$ cat src/rtl/outport_reader.sv
// outport_reader
//
// Consumer-side endpoint of the CPU's W-bit output port. The CPU has no write
// strobe, so the port is sampled every clock. Each change of value is pushed
// into a show-ahead FIFO that a downstream client drains over valid/ready.
//
// Optional feature (macro OUTPORT_TIMESTAMP_EN):
//   Defined   - a free-running TSW-bit cycle counter is kept, and each pushed
//               entry stores the counter value seen at its push edge.
//   Undefined - no counter and no timestamp storage; dout_ts is tied to 0.
//
// Ports:
//   clk        in   system clock, rising edge
//   reset      in   asynchronous, active-high reset
//   outport    in   [W]    CPU output port value
//   dout       out  [W]    FIFO head data (show-ahead)
//   dout_ts    out  [TSW]  FIFO head timestamp
//   dout_valid out         FIFO non-empty
//   dout_ready in          consumer accepts head entry
//   count      out  [$clog2(DEPTH)+1]  occupancy 0..DEPTH
//   overflow   out         sticky: a change was dropped while full
//   ovf_clr    in          synchronous clear of overflow (a new drop wins)
module outport_reader #(
  parameter int W     = 6,
  parameter int DEPTH = 8,
  parameter int TSW   = 16
) (
  input  logic                     clk,
  input  logic                     reset,
  input  logic [W-1:0]             outport,
  output logic [W-1:0]             dout,
  output logic [TSW-1:0]           dout_ts,
  output logic                     dout_valid,
  input  logic                     dout_ready,
  output logic [$clog2(DEPTH):0]   count,
  output logic                     overflow,
  input  logic                     ovf_clr
);

  localparam int AW = $clog2(DEPTH);
  localparam int CW = AW + 1;

  logic [W-1:0]  s_q, s_d;
  logic [W-1:0]  last_q, last_d;
  logic [AW-1:0] wr_ptr_q, wr_ptr_d;
  logic [AW-1:0] rd_ptr_q, rd_ptr_d;
  logic [CW-1:0] count_q, count_d;
  logic          overflow_q, overflow_d;
  logic [W-1:0]  mem_q [DEPTH];
  logic [W-1:0]  mem_d [DEPTH];

  logic change;
  logic full;
  logic pop;
  logic push;
  logic drop;

  always_comb begin
    s_d    = outport;
    change = (s_q != last_q);
    full   = (count_q == CW'(DEPTH));
    pop    = (count_q != '0) && dout_ready;
    // A full FIFO still accepts a push when the head leaves on the same edge.
    push   = change && (!full || pop);
    drop   = change && full && !pop;

    // last_q follows every change, accepted or not, so a dropped value is
    // never retried.
    last_d   = change ? s_q : last_q;
    wr_ptr_d = push ? wr_ptr_q + AW'(1) : wr_ptr_q;
    rd_ptr_d = pop  ? rd_ptr_q + AW'(1) : rd_ptr_q;

    count_d = count_q;
    if (push && !pop) begin
      count_d = count_q + CW'(1);
    end else if (pop && !push) begin
      count_d = count_q - CW'(1);
    end

    overflow_d = overflow_q;
    if (drop) begin
      overflow_d = 1'b1;
    end else if (ovf_clr) begin
      overflow_d = 1'b0;
    end

    for (int i = 0; i < DEPTH; i++) begin
      mem_d[i] = mem_q[i];
    end
    if (push) begin
      mem_d[wr_ptr_q] = s_q;
    end
  end

  always_ff @(posedge clk or posedge reset) begin
    if (reset) begin
      s_q        <= '0;
      last_q     <= '0;
      wr_ptr_q   <= '0;
      rd_ptr_q   <= '0;
      count_q    <= '0;
      overflow_q <= 1'b0;
      // Storage is cleared so the head reads 0 straight out of reset.
      for (int i = 0; i < DEPTH; i++) begin
        mem_q[i] <= '0;
      end
    end else begin
      s_q        <= s_d;
      last_q     <= last_d;
      wr_ptr_q   <= wr_ptr_d;
      rd_ptr_q   <= rd_ptr_d;
      count_q    <= count_d;
      overflow_q <= overflow_d;
      for (int i = 0; i < DEPTH; i++) begin
        mem_q[i] <= mem_d[i];
      end
    end
  end

  assign dout       = mem_q[rd_ptr_q];
  assign dout_valid = (count_q != '0);
  assign count      = count_q;
  assign overflow   = overflow_q;

`ifdef OUTPORT_TIMESTAMP_EN
  logic [TSW-1:0] ts_q, ts_d;
  logic [TSW-1:0] ts_mem_q [DEPTH];
  logic [TSW-1:0] ts_mem_d [DEPTH];

  always_comb begin
    // Free-running; wraps naturally at 2^TSW.
    ts_d = ts_q + TSW'(1);
    for (int i = 0; i < DEPTH; i++) begin
      ts_mem_d[i] = ts_mem_q[i];
    end
    if (push) begin
      ts_mem_d[wr_ptr_q] = ts_q;
    end
  end

  always_ff @(posedge clk or posedge reset) begin
    if (reset) begin
      ts_q <= '0;
      for (int i = 0; i < DEPTH; i++) begin
        ts_mem_q[i] <= '0;
      end
    end else begin
      ts_q <= ts_d;
      for (int i = 0; i < DEPTH; i++) begin
        ts_mem_q[i] <= ts_mem_d[i];
      end
    end
  end

  assign dout_ts = ts_mem_q[rd_ptr_q];
`else
  assign dout_ts = '0;
`endif

endmodule

$ cat config.mk
export PLATFORM = asap7
export DESIGN_NAME = outport_reader
export DESIGN_NICKNAME = d
export VERILOG_FILES = /design/src/rtl/outport_reader.sv
export SDC_FILE = /design/constraint.sdc
export NUM_CORES = 1
export LEC_CHECK = 0
export BUFFER_PORTS_ARGS = -buffer_cell BUFx2_ASAP7_75t_R
export CAP_MARGIN = 0
export CORE_ASPECT_RATIO = 1.25
export CORE_MARGIN = 1.2
export CORE_UTILIZATION = 35
export CORNER = TC
export DETAILED_ROUTE_END_ITERATION = 16
export PLACE_DENSITY_LB_ADDON = 0.12
export SETUP_SLACK_MARGIN = 15.0
export SYNTH_ARGS = -nofsm -noshare
export SYNTH_HDL_FRONTEND = slang
export SYNTH_SLANG_ARGS = --single-unit
$ cat constraint.sdc
# times in ps, capacitances in fF
create_clock -name clk -period 350 [get_ports clk]
set_input_delay 52.5 -clock clk [delete_from_list [all_inputs] [get_ports clk]]
set_output_delay 52.5 -clock clk [all_outputs]
set_load 10 [all_outputs]
==> impl_results.md, run 1 <==
* Diodes inserted at 0
* Capturing point of the worst reg2reg path: mem_q[37]
* Share of flip-flops with an asynchronous set or reset at 100%
* Psw at 0.619 mW
* R2R cell count at 6
* Detail Route Antenna Nets at 0
* RSZ-0062 raised after global routing: true
* Final #Nets at 492
* CP endpoint kind: primary output
* Final critical-path share of the clock period at 102%
* M2 usage at 15.9%
* R2R Setup Slk at 29 ps
* DPL Wire Length at 937 um
* Clock Power Share at 10.9%
* Reg clk slew, reported paths at 24 ps
* Setup slack at placement at 37.6 ps
* Clk buf depth at 2
* Failing checks: negative setup slack
* Site Rows at 51
* Startpoint Class: flop
* Fmax at 2.81 GHz
* M3 Usage GRT at 14.4%
* Port Buf Inserts at 21
* Net Sw Frac at 42.5%
* Clk Latency, worst-skew pair at 63 ps
* Slowest CP cell: DFFASRHQNx1
* GP Congestion at 0.569
* Hold_sp: outport[5]
* Clock sink count at 71
* WL final at 1280 um
* Relative max-transition margin at 51.0%
* Drt pass-1 iters at 4
* Sequential share of the synthesized area at 48.0%
* Chip Width at 13.7 um
* Total gr overflow at 0
* Static leakage at 41.4 nW
* Worst R2R Start: count[3]
* Synthesized cell area at 56.0 um^2
* IO Pins at 38
* Share of post-route cells with drive strength above 1 at 32.3%
* Global-route M4 utilization at 1.59%
* Wirelength per Cell at 2.18 um
* Syn-to-layout area delta at 17.8%
* DIE AREA at 227 um^2
* Commonest non-fill, non-tap cells in the layout: DFFASRHQNx1, TIEHIx1, OA21x2
* Global routing's busiest layer: M2
* Fillers at 780
* Status: finished with violations
* Hold Crit Depth at 2
* Setup Skew at 4.24 ps
* Post-route worst setup slack at -5.64 ps
* Largest area contributor in the netlist: DFFASRHQNx1
* Peak VDD IR at 6.14 mV
* Largest net degree at the start of global routing at 32
* Critical path type: flop to primary output
* Final Slew Violations at 0
* CP top delay family: buffers and inverters
* Core region area at 155 um^2
* # setup viols final at 6
* Crit path buffers/inverters at 3
* CTS tree: done
* Synth top area share at 48.0%
* Number of global-route vias before repair at 3398
* DR vias at 3776
* Worst-path cell chain: BUFx6f > BUFx6f > NAND2x1 > OA211x2 > OR3x1 > OA21x2 > BUFx6f
* Crit path max fanout at 7
* Number of H-tree levels at 3
* GRT Total Usage at 6.94%
* DRC at 0
* Logic pwr share at 56.9%
* Clock root buffer: BUFx4
* Cell count after synthesis at 373
* Prevailing post-synth register cell: DFFASRHQNx1
* Cts bufs inserted at 9
* Most used cell, CP: BUFx6f
* Largest cells by area after synthesis: DFFASRHQNx1, OA21x2, AOI21x1
* Min-Delay Endpoint: s_q[5]
* Max Cap Violations at 0
* Total power at 1.46 mW
* Int Pwr at 0.839 mW
* PD cells at 22100 mW/mm^2
* Crit path from: rd_ptr_q[0]
* Avg Inst Size Synth at 0.150 um^2
* Flop pwr share at 32.2%
* Min cycle time layout at 356 ps
* First DRT Iteration DRCs at 129
* Synth cell types at 38
* Final hold vios at 0
* Worst Tran Pin Value at 157 ps
* Initial Util at 36.2%
* Die Y at 16.5 um
* Syn. warnings at 1
* DR vias/cell at 6.42
* Worst EP arrival at 303 ps
* #FFs+latches synth at 71
* First-pass GRT wire length at 1950 um
* Required @ worst endpoint at 298 ps
* Hold Path Class: input port to flop
* Worst stage delay on the critical path at 61 ps
==> power groups by stage <==
stage                     combinational, mW  sequential (mW)  clock [mW]
after floorplan                       0.671            0.459           0
after global placement                0.762            0.476           0
after detailed placement              0.762            0.476           0
after CTS                             0.820            0.467       0.162
after global routing                  0.864            0.477       0.168
final                                 0.829            0.469       0.159
==> cell type report <==
cell class | count | area [um^2] | area share, %
Timing Repair Buffer | 48 | 4.67 | 7.07
Clock inverter | 4 | 0.350 | 0.531
Tap cell | 102 | 2.97 | 4.51
Sequential cell | 71 | 26.9 | 40.8
Tie cell | 87 | 3.81 | 5.77
Inverter | 40 | 1.84 | 2.79
Multi-Input combinational cell | 224 | 24.1 | 36.6
Clock buffer | 12 | 1.27 | 1.92
==> synthesized netlist by cell type, drive strengths merged, types with 2 or more instances <==
library cell  instances
OA211                20
OR3                  10
BUF                  36
AND2                  2
AOI21                31
OA21                 37
OR2                   9
OAI21                 7
NOR2                  7
XOR2                  2
INV                  40
AO221                 2
OA31                  2
NAND2                26
XNOR2                 8
AOI221                2
AND3                 24
AO21                 26
DFFASRHQN            71
AND4                  2
==> worst max-delay path by stage <==
stage / endpoint / slack [ps] / cells past startpoint
2_1_floorplan: count[2] / 17 / 10
3_3_place_gp: count[0] / 38 / 6
3_5_place_dp: count[0] / 38 / 6
4_1_cts: dout[2] / -5 / 7
5_1_grt: dout[1] / -16 / 7
6_report: dout[2] / -6 / 7
==> routing by layer <==
layer,share of wire (%),wire length [um]
M2,40,507
M6,0,0
M4,5.5,71
M7,0,0
M3,52,667
M5,2.6,33
==> sequential cells by signal, summed over array words and instances, names as in the netlist <==
register	cells
count	4
last_q	6
mem_q	48
overflow	1
rd_ptr_q	3
s_q	6
wr_ptr_q	3
==> worst register-to-register path, stage delays in order, from the launching register on <==
cell	delay [ps]
DFFASRHQNx1	84
OR2x2	37
OR2x2	27
OA31x2	33
BUFx3	44
NAND2x2	48
OA21x2	30
==> cell families (layout without fill, tap and decap cells) <==
kind of cell / Yosys count / after routing / synth area share [%]
other: 2 / 87 / 0.156
buffers and inverters: 76 / 104 / 8.90
AO/OA/AOI/OAI: 131 / 131 / 26.1
AND/OR/NAND/NOR: 82 / 82 / 13.6
adder cells (fa/ha/maj): 1 / 1 / 0.364
flip-flops: 71 / 71 / 48.0
XOR/XNOR: 10 / 10 / 2.89
==> through the flow <==
| stage | cell area, um^2 | setup TNS [ps] | utilization (%) | instances | hold WS [ps] |
|---|---|---|---|---|---|
| 3_3_place_gp | 62.5 | 0 | 40.4 | 560 | 58.0 |
| 5_1_grt | 66.0 | -91.6 | 42.6 | 588 | 0.309 |
| 6_report | 66.0 | -19.3 | 42.6 | 588 | 4.96 |
| 4_1_cts | 65.6 | -24.2 | 42.4 | 586 | 1.75 |
| 2_1_floorplan | 59.7 | 0 | - | 458 | 42.1 |
| 3_5_place_dp | 62.5 | 0 | 40.4 | 560 | 58.0 |
==> what timing repair did <==
action,in CTS,in global routing
resized for setup,24,7
endpoints found under the hold margin,7,2
setup buffers,1,0
endpoints found under the setup margin,6,6
hold buffers,7,2
cloned,2,0
pin swaps,1,5
Note: power is estimated with default switching activity, not from simulation.
==> run 2: changes to the inputs <==
Settings changed: BUFFER_PORTS_ARGS -buffer_cell BUFx2_ASAP7_75t_R to default, DONT_BUFFER_PORTS from default to 1, SKIP_LAST_GASP from default to 1.
==> run 2 against run 1 <==
  * Worst hold slack lost 0.19 ps
  * Sequential cell count is the same
  * Clock skew shrank 0.089 ps
  * Power shrank 2.3%
  * Largest power group unchanged
  * Final cell count shrank 1.2%
  * Utilization shrank 0.39 points
  * Register-to-register slack gained 6 ps
  * Combinational power shrank 5.1%
  * The run now ends clean
==> impl_results.md, run 2 (synthesized netlist as in run 1, its figures left out) <==
* Largest net degree at the start of global routing at 32
* Worst R2R Start: s_q[3]
* Capturing point of the worst reg2reg path: mem_q[40]
* Largest register FFs at 48
* Total gr overflow at 0
* Largest registers: mem_q (48), last_q (6), s_q (6)
* WL final at 1300 um
* M2 Wirelength at 504 um
* Syn-to-layout area delta at 16.7%
* Crit path buffers/inverters at 1
* Final cell count without fillers at 581
* Worst Tran Pin Value at 110 ps
* Required @ worst endpoint at 298 ps
* M3 Wirelength at 680 um
* IO Pins at 38
* Relative max-transition margin at 65.8%
* Drt pass-1 iters at 3
* First-pass GRT wire length at 1940 um
* CP top delay family: compound AO/OA/AOI/OAI gates
* DIE AREA at 227 um^2
* R2R cell count at 6
* Reg clk slew, reported paths at 23 ps
* Top reg by flops: mem_q
* Final #Nets at 486
* Port Buf Inserts at 0
* Setup slack at placement at 40.7 ps
* Total power at 1.42 mW
* Hold Path Class: input port to flop
* Worst stage delay on the critical path at 71 ps
* Slowest CP cell: DFFASRHQNx1
* Crit path max fanout at 16
* PD cells at 21800 mW/mm^2
* DR vias/cell at 6.46
* Chip Width at 13.7 um
* Crit path from: rd_ptr_q[0]
* Clk Latency, worst-skew pair at 63 ps
* Final Slew Violations at 0
* Final instance area at 65.4 um^2
* Number of H-tree levels at 3
* Critical path type: flop to primary output
* Worst hold margin at 4.76 ps
* CP endpoint kind: primary output
* DPL Wire Length at 936 um
* Cell count after placement at 542
* Peak VDD IR at 6.87 mV
* Status: finished, final reports clean
* RSZ-0062 raised after global routing: true
* Number of global-route vias before repair at 3366
* Initial Util at 36.2%
* Setup crit end: dout[1]
* CTS tree: done
* Share of post-route cells with drive strength above 1 at 30.9%
* Site Rows at 51
* Clk buf depth at 2
* Die Y at 16.5 um
* # setup viols final at 0
* Fmax at 2.89 GHz
* DR vias at 3751
* GP Congestion at 0.558
* Placed cell area at 61.2 um^2
* Clock sink count at 71
* Diodes inserted at 0
* Static leakage at 40.7 nW
* Wirelength per Cell at 2.23 um
* DRC at 0
* Startpoint Class: flop
* Worst EP arrival at 294 ps
* Final critical-path share of the clock period at 99.0%
* Cts bufs inserted at 9
* R2R Setup Slk at 35 ps
* Final hold vios at 0
* First DRT Iteration DRCs at 84
* Routed wl M4 at 76 um
* Max Cap Violations at 0
* Setup Skew at 4.15 ps
* Clock root buffer: BUFx4
* GRT Total Usage at 6.99%
* Core region area at 155 um^2
* Worst-path cell chain: BUFx10 > NAND2x1 > OA211x2 > OR3x1 > OA21x2
* Detail Route Antenna Nets at 0
* Post-route worst setup slack at 3.53 ps
* Commonest non-fill, non-tap cells in the layout: DFFASRHQNx1, TIEHIx1, OA21x2
* Min cycle time layout at 346 ps
* Crit. path cell count at 5
-- run 2: changes by cell type in the layout (fill, tap and decap cells not counted), sizes merged --
cell,change
BUF,-4
INV,-3
-- run 2: report_power, final --
part / switching, mW / leakage, nW / internal, mW / total [mW]
logic: 0.445 / 25.1 / 0.342 / 0.787
registers: 0.0711 / 13.2 / 0.386 / 0.457
clock network: 0.0846 / 2.40 / 0.0955 / 0.180
total: 0.601 / 40.7 / 0.823 / 1.42
-- run 2: final cells by class --
type | instances | area (um^2)
timing repair buffer | 42 | 3.94
inverter | 40 | 1.84
tie | 87 | 3.81
tap | 102 | 2.97
clock inverter | 1 | 0.0875
multi-input combinational | 224 | 24.0
clock buffer | 14 | 1.78
fill | 757 | 89.3
sequential | 71 | 26.9
-- run 2: worst min-delay path by stage --
stage	from	to	cells past startpoint
6_report	outport[3]	s_q[3]	2
5_1_grt	outport[3]	s_q[3]	2
4_1_cts	outport[4]	s_q[4]	2
3_5_place_dp	outport[4]	s_q[4]	0
3_3_place_gp	outport[5]	s_q[5]	0
2_1_floorplan	outport[0]	s_q[0]	0
-- run 2: worst register-to-register path, stage delays in order, from the launching register on --
cell         delay, ps
DFFASRHQNx1         78
INVx2               25
AO221x1             42
OA31x2              32
BUFx3               44
NAND2x2             48
OA21x2              29
-- run 2: timing repair --
item | CTS | global route
hold buffers | 15 | 2
hold endpoints to repair | 29 | 2
pin swaps | 1 | 0
gates resized for setup | 10 | 0
setup buffers | 4 | 0
cloned | 3 | 0
setup endpoints to repair | 6 | 6
-- run 2: routing by layer --
layer / vias up / share of wire [%] / global-route usage, %
M7: - / 0 / 0
M6: 0 / 0 / 0
M5: 0 / 2.5 / 1.92
M4: 35 / 5.9 / 1.61
M3: 167 / 53 / 14.9
M2: 2187 / 39 / 15.4
M1: 1362 / - / -
-- run 2: metrics by stage --
step | setup TNS (ps) | util [%]
5_1_grt | -14.4 | 42.3
4_1_cts | 0 | 42.2
2_1_floorplan | 0 | -
3_3_place_gp | 0 | 39.6
6_report | 0 | 42.3
3_5_place_dp | 0 | 39.6
==> run 3: changes to the inputs <==
Settings changed: CTS_BUF_LIST from default to BUFx4_ASAP7_75t_R, CTS_CLUSTER_SIZE from default to 25.
==> run 3 against run 2 <==
  * Cell area down 0.87%
  * Critical path depth unchanged
  * Maximum frequency up 0.93%
  * First-iteration DRC count down 8.3%
  * Clock-buffer cell count down 4
  * Sequential cell count unchanged
  * Critical path type unchanged
  * Critical endpoint is now dout[4]
==> impl_results.md, run 3 (synthesized netlist as in run 1, its figures left out) <==
* Slowest CP cell: DFFASRHQNx1
* Startpoint Class: flop
* Syn-to-layout area delta at 15.7%
* GP Congestion at 0.558
* Setup TNS at 0 ps
* Cts bufs inserted at 9
* Final Slew Violations at 0
* Critical path type: flop to primary output
* Number of H-tree levels at 3
* DIE AREA at 227 um^2
* Wirelength per Cell at 2.21 um
* Commonest non-fill, non-tap cells in the layout: DFFASRHQNx1, TIEHIx1, OA21x2
* First DRT Iteration DRCs at 77
* CP endpoint kind: primary output
* IO Pins at 38
* Setup Skew at 4.40 ps
* Static leakage at 39.8 nW
* Port Buf Inserts at 0
* Largest registers: mem_q (48), last_q (6), s_q (6)
* Initial Util at 36.2%
* Worst-path cell chain: BUFx10 > NAND2x1 > OA211x2 > OR3x1 > OA21x2
* Final critical-path share of the clock period at 98.1%
* PD cells at 21300 mW/mm^2
* Clock sink count at 71
* # setup viols final at 0
* Largest net degree at the start of global routing at 32
* Clk Latency, worst-skew pair at 63 ps
* Max Cap Violations at 0
* Reg clk slew, reported paths at 23 ps
* Worst hold margin at 4.95 ps
* WL final at 1280 um
* Required @ worst endpoint at 298 ps
* Hold Path Class: input port to flop
* CTS tree: done
* Total power at 1.38 mW
* Min cycle time layout at 343 ps
* Status: finished, final reports clean
* Diodes inserted at 0
* DR vias/cell at 6.34
* Detail Route Antenna Nets at 0
* DRC at 0
* Share of post-route cells with drive strength above 1 at 30.8%
* First-pass GRT wire length at 1940 um
* Crit path max fanout at 16
* Core region area at 155 um^2
* DPL Wire Length at 936 um
* Total gr overflow at 0
* Relative max-transition margin at 64.7%
* Site Rows at 51
* Clock root buffer: BUFx4
* Worst EP arrival at 291 ps
* Crit path from: rd_ptr_q[0]
* RSZ-0062 raised after global routing: true
* Final #Nets at 485
* Top reg by flops: mem_q
* Worst R2R Start: s_q[3]
* Worst Tran Pin Value at 113 ps
* DR vias at 3675
* Fmax at 2.91 GHz
* Chip Width at 13.7 um
* Clk buf depth at 2
* Largest register FFs at 48
* Number of global-route vias before repair at 3368
* Die Y at 16.5 um
* GRT Total Usage at 6.96%
* Peak VDD IR at 6.22 mV
* Drt pass-1 iters at 3
* Hold_sp: outport[5]
* Worst stage delay on the critical path at 71 ps
* Final hold vios at 0
[run 3: worst max-delay path: cells and delay by family (launching register included)]
| kind | cells | cell delay, ps |
|---|---|---|
| AOI/OAI and AO/OA | 2 | 75 |
| and+or+nand+nor | 2 | 43 |
| buffers and inverters | 1 | 35 |
| DFF | 1 | 71 |
[run 3: cell type report]
| type | count | area, um^2 |
|---|---|---|
| Timing Repair Buffer | 41 | 3.89 |
| Clock buffer | 10 | 1.02 |
| Clock inverter | 5 | 0.321 |
| Tap cell | 102 | 2.97 |
| Inverter | 40 | 1.84 |
| Fill cell | 753 | 89.9 |
| Sequential cell | 71 | 26.9 |
| Tie cell | 87 | 3.81 |
| Multi-Input combinational cell | 224 | 24.0 |
[run 3: what timing repair did]
item	CTS	global route
endpoints found under the hold margin	29	1
setup endpoints to repair	6	6
setup buffers	4	0
hold buffers	15	1
pin swaps	1	0
gates cloned	3	0
resized for setup	10	1
[run 3: path summary, 6_finish.rpt]
path,end,slack (ps),cells after the start
worst max-delay path,dout[4],7,5
worst min register to register,mem_q[34],60,1
worst max register to register,mem_q[40],35,6
min in group asynchronous,mem_q[19],9,2
max in group asynchronous,mem_q[9],248,3
worst min-delay path,s_q[5],5,2
[run 3: stage by stage]
step	cell area, um^2	std cells	utilization, %	setup slack, ps
finish	64.8	580	41.9	6.72
global route	64.8	580	41.9	-3.73
CTS	64.7	579	41.8	5.13
detailed placement	61.2	542	39.6	40.7
global placement	61.2	542	39.6	40.6
floorplan	59.7	458	-	17.2
[run 3: where the power goes]
group	switching (mW)	internal [mW]
clock	0.0832	0.0554
sequential	0.0708	0.386
combinational	0.444	0.342
[run 3: layer usage]
layer / vias up / wire length, um / global-route usage (%)
M4: 34 / 73 / 1.25
M1: 1360 / - / -
M2: 2121 / 492 / 15.3
M6: 0 / 0 / 0
M5: 0 / 37 / 2.29
M7: - / 0 / 0
M3: 160 / 676 / 14.8
